### config.mk
export PLATFORM = ihp-sg13g2
export DESIGN_NAME = ctr_block_serializer
export DESIGN_NICKNAME = d
export VERILOG_FILES = /design/src/rtl/ctr_block_serializer.sv
export SDC_FILE = /design/constraint.sdc
export NUM_CORES = 1
export LEC_CHECK = 0
export BUFFER_PORTS_ARGS = -buffer_cell sg13g2_buf_2
export CAP_MARGIN = 20
export CORE_MARGIN = 22
export CORE_UTILIZATION = 50
export DETAILED_ROUTE_END_ITERATION = 10
export PLACE_DENSITY = 0.76
export SYNTH_ARGS = -nofsm -noshare
export SYNTH_HDL_FRONTEND = slang
export SYNTH_SLANG_ARGS = --single-unit
### constraint.sdc
create_clock -name clk -period 3.1 [get_ports clk]
set_clock_uncertainty 0.1 [all_clocks]
set_input_delay 0 -clock clk [delete_from_list [all_inputs] [get_ports clk]]
set_output_delay 0 -clock clk [all_outputs]
set_load 0.005 [all_outputs]
### src/rtl/ctr_block_serializer.sv
// Serializes a captured multi-block CTR ciphertext message into 128-bit beats with byte-keep masks.
// Optional CTR_SER_ZERO_PAD_EN: bytes outside the keep mask are forced to zero.
module ctr_block_serializer #(
  parameter int NUM_BLOCKS = 8
) (
  input  logic                      clk,
  input  logic                      rst,
  input  logic [NUM_BLOCKS*128-1:0] text_in,
  input  logic [7:0]                len_bytes,
  input  logic                      load_valid,
  output logic                      load_ready,
  output logic [127:0]              out_data,
  output logic [15:0]               out_keep,
  output logic [2:0]                out_idx,
  output logic                      out_last,
  output logic                      out_valid,
  input  logic                      out_ready,
  output logic                      done
);

  localparam logic [0:0] IDLE   = 1'b0;
  localparam logic [0:0] STREAM = 1'b1;
  localparam int         MAX_LEN = NUM_BLOCKS * 16;

  logic [0:0]                   state_q;
  logic [NUM_BLOCKS-1:0][127:0] blk_q;
  logic [7:0]                   len_q;
  logic [2:0]                   idx_q;
  logic                         done_q;

  logic       streaming;
  logic [7:0] len_sat;
  logic [2:0] last_idx;
  logic       is_last;
  logic [15:0] keep_last, keep_cur;
  logic [127:0] raw, pad;

  assign streaming = (state_q == STREAM);
  assign len_sat   = (int'(len_bytes) > MAX_LEN) ? 8'(MAX_LEN) : len_bytes;
  // len_q is never zero while streaming, so (len-1)/16 is the final block index
  assign last_idx  = 3'((len_q - 8'd1) >> 4);
  assign is_last   = (idx_q == last_idx);

  always_comb begin
    keep_last = '0;
    for (int i = 0; i < 16; i++)
      keep_last[i] = (len_q[3:0] == 4'd0) || (4'(i) < len_q[3:0]);
  end

  assign keep_cur = is_last ? keep_last : 16'hFFFF;
  assign raw      = blk_q[idx_q];

`ifdef CTR_SER_ZERO_PAD_EN
  for (genvar i = 0; i < 16; i++) begin : g_pad
    assign pad[8*i +: 8] = keep_cur[i] ? raw[8*i +: 8] : 8'h00;
  end
`else
  assign pad = raw;
`endif

  assign load_ready = !streaming;
  assign out_valid  = streaming;
  assign out_data   = streaming ? pad : '0;
  assign out_keep   = streaming ? keep_cur : '0;
  assign out_last   = streaming && is_last;
  assign out_idx    = idx_q;
  assign done       = done_q;

  always_ff @(posedge clk) begin
    if (rst) begin
      state_q <= IDLE;
      idx_q   <= '0;
      done_q  <= 1'b0;
      len_q   <= '0;
    end else begin
      done_q <= 1'b0;
      case (state_q)
        IDLE: begin
          // zero-length loads are consumed silently
          if (load_valid && len_bytes != 8'd0) begin
            blk_q   <= text_in;
            len_q   <= len_sat;
            idx_q   <= '0;
            state_q <= STREAM;
          end
        end
        default: begin
          if (out_ready) begin
            if (is_last) begin
              state_q <= IDLE;
              idx_q   <= '0;
              done_q  <= 1'b1;
            end else begin
              idx_q <= idx_q + 3'd1;
            end
          end
        end
      endcase
    end
  end

endmodule

==> flow_metrics.py <==
metrics = {
    "cts": {
        "cts-root-buf": "buf_16",
        "cts-resized-gates": 0,
        "htreeDepth": 5,
        "hold_buffers": 1115,
        "cts_buffer_depth": 4,
        "path_clk_slew_ns": 0.03,
        "cts_made_buffers": 179,
        "clk_latency_ns": 0.40,
        "cts.sinks": 1036,
        "cts_tree": "built",
        "postCtsSetupRepairBufs": 0,
    },
    "layout": {
        "drive_gt1_frac": 0.1914,
        "final_cells": 7338,
        "area_delta_synth_final_pct": 61.62,
        "num-fill-cells": 4438,
        "nets": 8371,
    },
    "power_and_ir_drop": {
        "seq_power_share": 0.534,
        "powerDensity_nw_per_um2": 341.8,
        "p_leak_nw": 3840,
        "p_comb_frac": 0.190,
        "vdd_drop_max_mv": 8.627,
        "p_sw_mw": 10.87,
        "clkPwrFrac": 0.275,
        "switching_share": 0.2246,
        "intPower_mw": 37.50,
    },
    "synthesis": {
        "synth_area_leaders": "dfrbpq_1 58%, mux2_1 21%, mux4_1 11%",
        "yosys_warnings": 1,
        "ys_ff_latch": 1036,
        "synth_area_leader_cell": "dfrbpq_1",
        "synth_area_um2": 87560,
        "yosysUniqueCellTypes": 34,
        "ys.flop_type": "dfrbpq_1",
        "synth_common_cells": "1036 x dfrbpq_1, 1024 x mux2_1, 256 x mux4_1",
        "netlist.area_leader.share": 0.5796,
        "synthCells": 3064,
        "yosysSeqAreaShare": 0.5796,
        "syn_area_per_cell_um2": 28.58,
        "synth_most_common_cell": "dfrbpq_1",
    },
    "timing": {
        "drv_fanout": 1,
        "period_needed_ns": 2.571,
        "drv_slew": 0,
        "hold_viol_final": 0,
        "setup_viol": 0,
        "tightest_slew_ns": 0.8473,
        "setup-tns-final_ns": 0,
        "fmax_ghz": 0.3890,
        "worst_slew_margin_rel": 0.6621,
        "grt_setup_unrepaired": "no",
        "period_share": 0.8293,
    },
    "global_route": {
        "grt_pass1_wl_um": 386800,
        "antenna_found_initial": 4,
        "grt_max_degree": 17,
        "grt_usage": 0.1634,
        "grt_pass1_vias": 41680,
        "grt_overflow": 0,
    },
    "floorplan": {
        "fp.dieArea_um2": 213900,
        "core_um2": 173800,
        "initial_core_util": 0.5037,
        "die_h_um": 462.5,
        "num_tap_cells": 0,
        "io-pin-count": 1187,
        "dieWidth_um": 462.5,
        "rows": 110,
    },
    "outcome": {
        "violations": "fanout limit",
        "status": "finished, violations left",
    },
    "critical_path": {
        "worst_ep_required_time_ns": 3.00,
        "critical_path_class": "flip-flop to output pin",
        "worst_setup_path_end_kind": "output pin",
        "start_kind": "flip-flop",
        "r2r-end": "blk_q[793]$_DFFE_PP_",
        "rrSetupSlack_ns": 0.65,
        "critPathArrivalTime_ns": 2.47,
        "rr_worst_depth": 8,
        "r2r_start": "out_valid$_SDFF_PP0_",
        "crit_fanout": 8,
    },
    "detailed_routing": {
        "ant_nets": 0,
        "wire_per_inst_um": 49.60,
        "first_pass_iters": 5,
        "initialDrtViolationCount": 6363,
        "drc": 0,
        "finalWirelength_um": 364000,
        "post_drt_via_cell_ratio": 6.791,
        "vias": 49830,
    },
    "placement": {
        "gp_congestion": 0.6671,
        "place_inst": 5390,
        "io_buffers": 1186,
        "dpl.hpwl_um": 184700,
    },
    "run": {
        "drv_cap": 0,
    },
    "worst_hold_path": {
        "whs_endpoint": "blk_q[1002]$_DFFE_PP_",
        "hold_depth": 3,
        "hold_path.startpoint": "text_in[1002]",
        "hold_path.class": "primary input to flip-flop",
    },
}
worst max-delay path, stage by stage, from the launching register on:
cell	delay (ns)
dfrbpq_1	0.25
buf_1	0.30
buf_1	0.27
buf_1	0.33
buf_1	0.33
mux4_1	0.22
nand2b_1	0.11
a21oi_1	0.12
buf_2	0.12
state kept, by name, summed over array words and instances (netlist names):
| name | count |
|---|---|
| blk_q | 1024 |
| out_idx | 3 |
| out_valid | 1 |
| len_q | 7 |
| done | 1 |
metal layers:
| metal | routed length (um) | vias to the layer above | track usage |
|---|---|---|---|
| Metal4 | 52130 | 183 | 0.02264 |
| Metal5 | 2410 | - | 0.002141 |
| Metal3 | 131200 | 4673 | 0.2381 |
| Metal1 | - | 19920 | - |
| Metal2 | 178300 | 25060 | 0.4097 |
cells by family after synthesis:
logic type	count (synthesis)	share of synthesized area
simple gates	325	0.03164
flops	1036	0.5796
other cells	1	0.00008288
buf+inv	251	0.04646
compound gates	164	0.01740
xor+xnor	6	0.0009946
mux	1281	0.3238
layout by cell type, fill, tap and decap left out, types with 3 or more instances in the layout:
master and instances:
o21ai_1 7, nor3_1 4, nand3_1 5, buf_16 181, a22oi_1 3, buf_1 325, and2_1 3, mux2_1 1024
dfrbpq_1 1036, inv_1 3, nor4_1 3, mux4_1 256, buf_2 1207, nor2b_1 5, buf_8 5, nor2_1 8
xor2_1 4, tiehi 1036, dlygate4sd3_1 1764, nand3b_1 10, nand2_1 137, a21oi_2 4, a21oi_1 148, nand2b_1 141
worst max path at each step:
stage / from / to / slack (ns) / depth (start not counted)
2_1_floorplan: out_valid$_SDFF_PP0_ / blk_q[128]$_DFFE_PP_ / 1.69 / 11
3_3_place_gp: out_valid$_SDFF_PP0_ / blk_q[884]$_DFFE_PP_ / 0.93 / 8
3_5_place_dp: out_valid$_SDFF_PP0_ / blk_q[628]$_DFFE_PP_ / 0.83 / 8
4_1_cts: out_idx[1]$_SDFFE_PP0P_ / out_data[37] / 0.58 / 8
5_1_grt: out_idx[2]$_SDFFE_PP0P_ / out_data[36] / 0.29 / 9
6_report: out_idx[1]$_SDFFE_PP0P_ / out_data[40] / 0.53 / 8
area by class of cell:
cell class	instances	area, um^2	share of cell area
clock buffers	181	8210	0.05802
diodes	2	10.89	0.00007693
clock inverters	1	10.89	0.00007693
inverters	3	16.33	0.0001154
multi-input cells	1776	32740	0.2313
repair buffers	3303	42260	0.2986
tie cells	1036	7519	0.05313
flip-flops and latches	1036	50750	0.3586
power by group through the flow:
stage | clock network (mW) | logic (mW) | registers, mW
2_1_floorplan | 0 | 5.07 | 24.5
4_1_cts | 12.7 | 7.49 | 25.1
5_1_grt | 13.6 | 9.52 | 26.0
3_3_place_gp | 0 | 6.46 | 25.1
3_5_place_dp | 0 | 6.56 | 25.2
6_report | 13.3 | 9.20 | 25.9
metrics by stage:
step	util	hold WS (ns)	cell area, um^2	worst slack [ns]	total power, mW
detailed placement	0.6010	0.08927	104500	0.8304	31.79
global route	0.8141	-0.01545	141500	0.2934	49.16
floorplan	-	0.02131	95070	1.691	29.57
finish	0.8141	0.06735	141500	0.5293	48.37
CTS	0.7530	-0.3975	130900	0.5755	45.31
global placement	0.6010	0.08885	104500	0.9318	31.58
No activity file was read; power rests on OpenSTA's default activity.
